**src/rtl/alu_seq_16bit.sv**
```systemverilog
// Multi-cycle ALU feeding the 16-bit accumulator: single-cycle logic/arith, shift-add MUL, serial SHL.
// Optional macro ALU_OVERFLOW_EN adds signed-overflow tracking for ADD/SUB; otherwise overflow is tied 0.
module alu_seq_16bit #(
  parameter int WIDTH = 16
) (
  input  logic             clk,
  input  logic             rst,
  input  logic             start,
  input  logic [2:0]       op,
  input  logic [WIDTH-1:0] a,
  input  logic [WIDTH-1:0] b,
  output logic             busy,
  output logic             done,
  output logic             ac_load,
  output logic [WIDTH-1:0] result,
  output logic             zero,
  output logic             carry,
  output logic             overflow
);

  localparam logic [1:0] S_IDLE  = 2'd0;
  localparam logic [1:0] S_MUL   = 2'd1;
  localparam logic [1:0] S_SHIFT = 2'd2;
  localparam logic [1:0] S_DONE  = 2'd3;

  logic [1:0]       state_q, state_d;
  logic [WIDTH-1:0] a_q, a_d;
  logic [WIDTH-1:0] hi_q, hi_d;
  logic [WIDTH-1:0] lo_q, lo_d;
  logic [3:0]       cnt_q, cnt_d;
  logic [WIDTH-1:0] result_q, result_d;
  logic             zero_q, zero_d;
  logic             carry_q, carry_d;

  logic             fin;
  logic [WIDTH-1:0] fin_res;
  logic             fin_carry;
  logic [WIDTH:0]   sum17;
  logic [WIDTH:0]   diff17;
  logic [WIDTH:0]   mul_sum;
  logic [WIDTH-1:0] mul_hi_n;
  logic [WIDTH-1:0] mul_lo_n;

  assign sum17  = {1'b0, a} + {1'b0, b};
  assign diff17 = {1'b0, a} - {1'b0, b};

  // {hi,lo} is the shifting product register; lo starts as the multiplier and drains from bit 0.
  assign mul_sum  = {1'b0, hi_q} + (lo_q[0] ? {1'b0, a_q} : {(WIDTH+1){1'b0}});
  assign mul_hi_n = mul_sum[WIDTH:1];
  assign mul_lo_n = {mul_sum[0], lo_q[WIDTH-1:1]};

  always_comb begin
    state_d   = state_q;
    a_d       = a_q;
    hi_d      = hi_q;
    lo_d      = lo_q;
    cnt_d     = cnt_q;
    fin       = 1'b0;
    fin_res   = '0;
    fin_carry = 1'b0;
    case (state_q)
      S_IDLE: begin
        if (start) begin
          case (op)
            3'b000: begin fin = 1'b1; fin_res = sum17[WIDTH-1:0]; fin_carry = sum17[WIDTH]; end
            3'b001: begin fin = 1'b1; fin_res = diff17[WIDTH-1:0]; fin_carry = ~diff17[WIDTH]; end
            3'b010: begin fin = 1'b1; fin_res = a & b; end
            3'b011: begin fin = 1'b1; fin_res = a | b; end
            3'b100: begin fin = 1'b1; fin_res = a ^ b; end
            3'b101: begin fin = 1'b1; fin_res = ~a; end
            3'b110: begin
              state_d = S_MUL;
              a_d     = a;
              hi_d    = '0;
              lo_d    = b;
              cnt_d   = 4'd0;
            end
            default: begin
              if (b[3:0] != 4'd0) begin
                state_d = S_SHIFT;
                lo_d    = a;
                cnt_d   = b[3:0];
              end else begin
                fin     = 1'b1;
                fin_res = a;
              end
            end
          endcase
        end
      end
      S_MUL: begin
        hi_d  = mul_hi_n;
        lo_d  = mul_lo_n;
        cnt_d = cnt_q + 4'd1;
        if (cnt_q == 4'd15) begin
          fin       = 1'b1;
          fin_res   = mul_lo_n;
          fin_carry = |mul_hi_n;
        end
      end
      S_SHIFT: begin
        lo_d  = lo_q << 1;
        cnt_d = cnt_q - 4'd1;
        if (cnt_q == 4'd1) begin
          fin       = 1'b1;
          fin_res   = lo_q << 1;
          fin_carry = lo_q[WIDTH-1];
        end
      end
      default: state_d = S_IDLE;
    endcase
    if (fin) state_d = S_DONE;
  end

  always_comb begin
    result_d = result_q;
    zero_d   = zero_q;
    carry_d  = carry_q;
    if (fin) begin
      result_d = fin_res;
      zero_d   = (fin_res == '0);
      carry_d  = fin_carry;
    end
  end

  always_ff @(posedge clk or posedge rst) begin
    if (rst) begin
      state_q  <= S_IDLE;
      a_q      <= '0;
      hi_q     <= '0;
      lo_q     <= '0;
      cnt_q    <= 4'd0;
      result_q <= '0;
      zero_q   <= 1'b0;
      carry_q  <= 1'b0;
    end else begin
      state_q  <= state_d;
      a_q      <= a_d;
      hi_q     <= hi_d;
      lo_q     <= lo_d;
      cnt_q    <= cnt_d;
      result_q <= result_d;
      zero_q   <= zero_d;
      carry_q  <= carry_d;
    end
  end

`ifdef ALU_OVERFLOW_EN
  logic ovf_q, ovf_d;

  always_comb begin
    ovf_d = ovf_q;
    if (fin) ovf_d = 1'b0;
    if (state_q == S_IDLE && start && op == 3'b000)
      ovf_d = (a[WIDTH-1] == b[WIDTH-1]) && (sum17[WIDTH-1] != a[WIDTH-1]);
    else if (state_q == S_IDLE && start && op == 3'b001)
      ovf_d = (a[WIDTH-1] != b[WIDTH-1]) && (diff17[WIDTH-1] != a[WIDTH-1]);
  end

  always_ff @(posedge clk or posedge rst) begin
    if (rst) ovf_q <= 1'b0;
    else     ovf_q <= ovf_d;
  end

  assign overflow = ovf_q;
`else
  assign overflow = 1'b0;
`endif

  assign busy    = (state_q != S_IDLE);
  assign done    = (state_q == S_DONE);
  assign ac_load = done;
  assign result  = result_q;
  assign zero    = zero_q;
  assign carry   = carry_q;

endmodule
```
**config.mk**
```make
export PLATFORM = asap7
export DESIGN_NAME = alu_seq_16bit
export DESIGN_NICKNAME = d
export VERILOG_FILES = /design/src/rtl/alu_seq_16bit.sv
export SDC_FILE = /design/constraint.sdc
export NUM_CORES = 1
export LEC_CHECK = 0
export BUFFER_PORTS_ARGS = -buffer_cell BUFx2_ASAP7_75t_R
export CAP_MARGIN = 20
export CORE_ASPECT_RATIO = 0.7
export CORE_UTILIZATION = 42
export CORNER = WC
export CTS_BUF_LIST = BUFx8_ASAP7_75t_R
export DETAILED_ROUTE_END_ITERATION = 7
export RECOVER_POWER = 50
export SYNTH_ARGS = -nofsm -noshare
export SYNTH_HDL_FRONTEND = slang
export SYNTH_SLANG_ARGS = --single-unit
```
**constraint.sdc**
```tcl
# times in ps, capacitances in fF
create_clock -name clk -period 702 [get_ports clk]
set_clock_uncertainty 20 [all_clocks]
set_input_delay 105.3 -clock clk [delete_from_list [all_inputs] [get_ports clk]]
set_output_delay 105.3 -clock clk [all_outputs]
set_load 5 [all_outputs]
```
==> impl_metrics.env, run 1 <==
export IMPL_antennaDiodeCount=0
export IMPL_die_h_um=16.6
export IMPL_maxSlewViolCount=52
export IMPL_ir_worst_vdd_mv=2.43
export IMPL_routed_wl_um=3600
export IMPL_finalSetupViolations=1
export IMPL_row_count=53
export IMPL_max_freq_mhz=1390
export IMPL_failed_checks="max-capacitance violations, max-slew violations, negative setup slack"
export IMPL_crit_path_end_kind="register"
export IMPL_clockRootBuffer="BUFx8"
export IMPL_cap_viol_max_count=1
export IMPL_final_antenna_net_count=0
export IMPL_fin_crit_sh=1.02
export IMPL_die_w_um=22.9
export IMPL_grt_overflow=0
export IMPL_crit_arrival_ps=747
export IMPL_fin_nets=1311
export IMPL_p_per_area_nw_per_um2=7170
export IMPL_worst_path_max_delay_cell="DFFASRHQNx1"
export IMPL_placed_area_um2=145
export IMPL_path_cells="BUFx3, OR2x4, OA33x2, OA221x2, BUFx3, OA211x2, OA33x2, AO221x1, NAND3x1, OA31x2, OA22x2"
export IMPL_synth_seq_cells=72
export IMPL_post_place_ws_ps=-39.3
export IMPL_use_m3=0.189
export IMPL_synth_seq_area_share=0.213
export IMPL_hold_class="input port to register"
export IMPL_drive_gt1_frac=0.464
export IMPL_synth_area_per_cell_um2=0.123
export IMPL_multi_input_comb_area_um2=89.4
export IMPL_slew_headroom=-1.28
export IMPL_clk_transition_reported_paths_ps=24
export IMPL_cts_tree="built"
export IMPL_drtIter0Drc=380
export IMPL_finish_utilization=0.495
export IMPL_ys_top_cells_by_area="DFFASRHQNx1, AO21x1, OA21x2, XNOR2x2, AND2x2"
export IMPL_busiest_layer="M2"
export IMPL_finalPower_w=0.00106
export IMPL_port_buffers=58
export IMPL_synth_async_reset_ratio=1.00
export IMPL_rsz0062_at_grt="yes"
export IMPL_coreArea_um2=298
export IMPL_cts_path_max_buffers=2
export IMPL_synthCells=1046
export IMPL_path_class="register to register"
export IMPL_min_period_ps=717
export IMPL_p_leak_nw=1550
export IMPL_cpLargestDelayFamily="compound AO/OA/AOI/OAI gates"
export IMPL_outcome="complete, but fails checks"
export IMPL_fin_setup_tns_ps=-15.1
export IMPL_gp_congestion=0.628
export IMPL_worst_pin_slew_ps=728
export IMPL_start_util=0.430
export IMPL_dieArea_um2=380
export IMPL_area_growth_pct=15.1
export IMPL_viasPerCell=8.16
export IMPL_cp_required_ps=732
export IMPL_ctsHtreeMaxLevel=3
export IMPL_drtPass1Iterations=6
export IMPL_drc=0
export IMPL_slowest_delay_ps=106
export IMPL_crit_fanout=6
export IMPL_dp_hpwl_um=2850
export IMPL_cts_buffers_inserted=9
export IMPL_hold_viol=0
export IMPL_grt_total_usage=0.112
export IMPL_clock_sinks=72
export IMPL_synthesis_area_um2=128
export IMPL_wl_per_cell_um=2.61
export IMPL_grt_use_m4=0.0427
export IMPL_critical_path_startpoint_type="register"
export IMPL_grt_max_degree=52
export IMPL_num_fill_cells=1624
export IMPL_synth_top_area_cell="DFFASRHQNx1"
export IMPL_fin_ws_ps=-15.1
export IMPL_grt_pass1_vias=9532
export IMPL_yosys_area_top_type_share=0.213
export IMPL_synth_cell_types=47
export IMPL_cp_num_buf_inv=2
export IMPL_finalInstanceArea_um2=148
export IMPL_dr_total_vias=11300
export IMPL_yosysWarnings=1
export IMPL_globalRoutem2Util=0.304
export IMPL_ys_flop_type="DFFASRHQNx1"
export IMPL_pin_count=60
export IMPL_regArea_um2=27.3
export IMPL_grt_pass1_wl_um=5410
export IMPL_clk_latency_ps=80
cell usage in the layout, fill, tap and decap left out, types with 4 or more instances in the layout:
| cell | Yosys | final |
|---|---|---|
| OR2x2 | 34 | 34 |
| INVx1 | 88 | 87 |
| AND2x2 | 65 | 62 |
| BUFx2 | 77 | 199 |
| AO32x1 | 15 | 15 |
| MAJx2 | 19 | 19 |
| XNOR2x2 | 43 | 43 |
| OA211x2 | 45 | 45 |
| OA22x2 | 24 | 24 |
| NAND2x1 | 53 | 53 |
| OAI21x1 | 21 | 21 |
| XOR2x2 | 19 | 19 |
| BUFx6f | 6 | 13 |
| NOR3x1 | 5 | 5 |
| OR5x1 | 8 | 8 |
| BUFx8 | 0 | 10 |
| TIEHIx1 | 1 | 72 |
| DFFASRHQNx1 | 72 | 72 |
| NOR2x1 | 46 | 46 |
| OA21x2 | 68 | 68 |
| AO21x1 | 89 | 89 |
| AOI21x1 | 28 | 28 |
| AOI211x1 | 13 | 13 |
| OR3x1 | 45 | 45 |
| BUFx3 | 2 | 22 |
| AND3x1 | 31 | 31 |
| OR4x1 | 13 | 13 |
| AND5x1 | 4 | 4 |
| AO221x1 | 23 | 23 |
| AO22x1 | 12 | 12 |
| OA31x2 | 5 | 5 |
| OAI22x1 | 20 | 20 |
| NAND3x1 | 5 | 5 |
| AND4x1 | 12 | 12 |
sequential cells by signal (all words and copies together) (netlist names):
signal	flops
a_q	16
carry	1
cnt_q	4
hi_q	16
lo_q	16
result	16
state_q	2
zero	1
synth_stat cells, drive strengths merged, types with 13 or more instances:
library cell  count
OA211            45
AND3             31
AOI21            28
AO21             89
OA21             68
INV              88
NAND2            53
AND2             65
AOI211           13
BUF              92
MAJ              19
OR2              35
XOR2             19
OR4              13
OR3              45
AO221            23
AO32             15
XNOR2            45
OAI21            21
OAI22            20
DFFASRHQN        72
NOR2             46
OA22             24
layout make-up:
cell class                      count  share of cell area
Clock buffer                       10              0.0119
Clock inverter                      5             0.00267
Inverter                           88              0.0264
Multi-Input combinational cell    792               0.606
Sequential cell                    72               0.185
Tap cell                          106              0.0209
Tie cell                           73              0.0216
Timing Repair Buffer              235               0.126
power breakdown:
group / switching, W / internal (W)
sequential: 0.0000668 / 0.000173
clock: 0.0000389 / 0.0000402
combinational: 0.000348 / 0.000390
total: 0.000454 / 0.000603
final timing paths:
path / startpoint / endpoint / slack [ps] / depth (start not counted)
setup / recovery: lo_q[0]$_DFFE_PP0P_ / carry$_DFFE_PP0P_ / -15 / 11
hold / removal: a[13] / a_q[13]$_DFFE_PP0P_ / 55 / 2
setup reg to reg: lo_q[0]$_DFFE_PP0P_ / carry$_DFFE_PP0P_ / -15 / 11
hold reg to reg: result[2]$_DFFE_PP0P_ / result[2]$_DFFE_PP0P_ / 61 / 1
max in group asynchronous: rst / result[7]$_DFFE_PP0P_ / 151 / 3
min in group asynchronous: rst / hi_q[2]$_DFFE_PP0P_ / 200 / 2
kinds of logic after synthesis:
logic type	count (synthesis)	synth area share
XOR/XNOR	64	0.0803
flip-flops	72	0.213
other	2	0.000682
AND/OR/NAND/NOR	322	0.231
buffers and inverters	180	0.0907
adder cells (fa/ha/maj)	21	0.0226
AO/OA/AOI/OAI	385	0.362
metal layers:
metal  wire [um]  vias to the layer above
M1             -                     4144
M2          1540                     6251
M3          1510                      827
M4           490                       49
M5            56                        0
M6             0                        0
M7             0                        -
timing repair:
item                       in CTS  in global routing
hold buffers                    0                  0
gates resized for setup         3                  4
setup endpoints to repair       2                  2
setup buffers                   3                  4
gates cloned                    1                  0
pin swaps                       6                  5
per-stage QoR:
step	hold WS [ps]	instances
final	54.7	1381
after detailed placement	62.6	1358
after CTS	52.1	1377
after floorplan	59.1	1117
after global routing	50.0	1381
after global placement	62.2	1358
(Power assumes the default switching activity.)
==> run 2, diff against run 1 <==
--- a/config.mk
+++ b/config.mk
@@ -13,6 +13,7 @@
 export CTS_BUF_LIST = BUFx8_ASAP7_75t_R
 export DETAILED_ROUTE_END_ITERATION = 7
 export RECOVER_POWER = 50
+export REMOVE_ABC_BUFFERS = 1
 export SYNTH_ARGS = -nofsm -noshare
 export SYNTH_HDL_FRONTEND = slang
 export SYNTH_SLANG_ARGS = --single-unit
==> run 2 against run 1 <==
- the run ends with max-slew violations, negative setup slack unresolved
- cell count is essentially flat
- sequential power about the same
- via count decreased by 0.21%
- first-iteration DRC count is 37% lower
- critical path type unchanged
==> impl_metrics.env, run 2 (synthesis results as in run 1) <==
export IMPL_outcome="complete, but fails checks"
export IMPL_failed_checks="max-slew violations, negative setup slack"
export IMPL_crit_arrival_ps=753
export IMPL_dieArea_um2=380
export IMPL_regToRegSetupSlack_ps=-19
export IMPL_max_freq_mhz=1390
export IMPL_hold_viol=0
export IMPL_grt_pass1_vias=9553
export IMPL_busiest_layer="M2"
export IMPL_globalRoutem2Util=0.302
export IMPL_port_buffers=58
export IMPL_layout_commonest_cell="BUFx2"
export IMPL_combPwrFrac=0.703
export IMPL_rsz0062_at_grt="yes"
export IMPL_fin_ws_ps=-19.5
export IMPL_ctsHtreeMaxLevel=3
export IMPL_finish_utilization=0.493
export IMPL_clockRootBuffer="BUFx8"
export IMPL_viasPerCell=8.14
export IMPL_drtPass1Iterations=4
export IMPL_drtIter0Drc=241
export IMPL_grt_total_usage=0.112
export IMPL_fin_crit_sh=1.03
export IMPL_cts_tree="built"
export IMPL_worst_pin_slew_ps=553
export IMPL_switching_share=0.429
export IMPL_dp_hpwl_um=2840
export IMPL_ir_worst_vdd_mv=2.62
export IMPL_clk_latency_ps=81
export IMPL_clock_sinks=72
export IMPL_clk_transition_reported_paths_ps=24
export IMPL_routed_wl_um=3570
export IMPL_antennaDiodeCount=0
export IMPL_p_leak_nw=1540
export IMPL_crit_path_end_kind="register"
export IMPL_maxSlewViolCount=39
export IMPL_final_antenna_net_count=0
export IMPL_power_frac_clock=0.072
export IMPL_area_growth_pct=14.8
export IMPL_grt_use_m4=0.0515
export IMPL_pin_count=60
export IMPL_cts_buffers_inserted=9
export IMPL_start_util=0.430
export IMPL_use_m3=0.180
export IMPL_drc=0
export IMPL_layout_common_cells="BUFx2, AO21x1, INVx1, DFFASRHQNx1, TIEHIx1"
export IMPL_die_h_um=16.6
export IMPL_cp_required_ps=733
export IMPL_internal_power_w=0.000604
export IMPL_min_period_ps=721
export IMPL_row_count=53
export IMPL_die_w_um=22.9
export IMPL_crit_fanout=7
export IMPL_drive_gt1_frac=0.463
export IMPL_dr_total_vias=11200
export IMPL_grt_overflow=0
export IMPL_cap_viol_max_count=0
export IMPL_seqPwrFrac=0.225
export IMPL_grt_max_degree=39
export IMPL_fin_nets=1313
export IMPL_finalSetupViolations=2
export IMPL_gp_congestion=0.615
export IMPL_critical_path_startpoint_type="register"
export IMPL_hold_class="input port to register"
export IMPL_path_class="register to register"
export IMPL_coreArea_um2=298
export IMPL_p_per_area_nw_per_um2=7200
export IMPL_slew_headroom=-0.729
export IMPL_wl_per_cell_um=2.58
export IMPL_post_place_ws_ps=-50.0
export IMPL_grt_pass1_wl_um=5360
export IMPL_switchingPower_w=0.000455
export IMPL_cts_path_max_buffers=2
run 2: timing repair:
action | CTS | global route
gates resized for setup | 10 | 1
endpoints found under the setup margin | 2 | 2
setup buffers | 5 | 0
pin swaps | 4 | 0
gates cloned | 1 | 0
hold buffers | 0 | 0
run 2: critical path: stages (launching register included):
cell	delay [ps]
DFFASRHQNx1	102
BUFx3	52
BUFx2	44
AOI21x1	16
OR3x1	46
AND3x1	33
OA221x2	64
BUFx3	38
OA211x2	48
OA33x2	66
AO221x1	54
NAND3x1	29
OA31x2	47
OA22x2	31
run 2: metal layers:
layer	wire length, um	up-vias
M2	1490	6195
M6	0	0
M3	1430	849
M5	55	2
M1	-	4147
M7	0	-
M4	582	54
run 2: worst paths after layout:
kind,cells past startpoint,to,from
setup / recovery,13,carry$_DFFE_PP0P_,lo_q[0]$_DFFE_PP0P_
hold / removal,2,a_q[3]$_DFFE_PP0P_,a[3]
setup reg to reg,13,carry$_DFFE_PP0P_,lo_q[0]$_DFFE_PP0P_
hold reg to reg,1,result[2]$_DFFE_PP0P_,result[2]$_DFFE_PP0P_
max in group asynchronous,3,result[7]$_DFFE_PP0P_,rst
min in group asynchronous,2,hi_q[2]$_DFFE_PP0P_,rst
run 2: per-stage QoR:
stage	instance area (um^2)	total power [W]	hold WS, ps	std cells	setup TNS, ps
after CTS	147	0.00106	49.0	1382	-14.6
after detailed placement	145	0.000970	62.5	1362	-95.5
after global routing	147	0.00110	48.2	1382	-60.8
final	147	0.00106	51.8	1382	-23.9
after global placement	145	0.000968	62.6	1362	-73.6
after floorplan	124	0.000798	59.1	1025	-1642
run 2: area by class of cell:
cell class	count	area (um^2)
Multi-Input combinational cell	792	89.2
Timing Repair Buffer	237	18.5
Tie cell	73	3.19
Inverter	88	3.86
Clock buffer	10	1.75
Clock inverter	4	0.277
Fill cell	1615	151
Tap cell	106	3.09
Sequential cell	72	27.3
run 2: power by group through the flow:
stage,clock network [W],registers (W),logic (W)
after detailed placement,0,0.000238,0.000731
after global routing,0.0000804,0.000243,0.000778
after global placement,0,0.000239,0.000729
after CTS,0.0000777,0.000238,0.000743
after floorplan,0,0.000256,0.000542
final,0.0000764,0.000238,0.000746
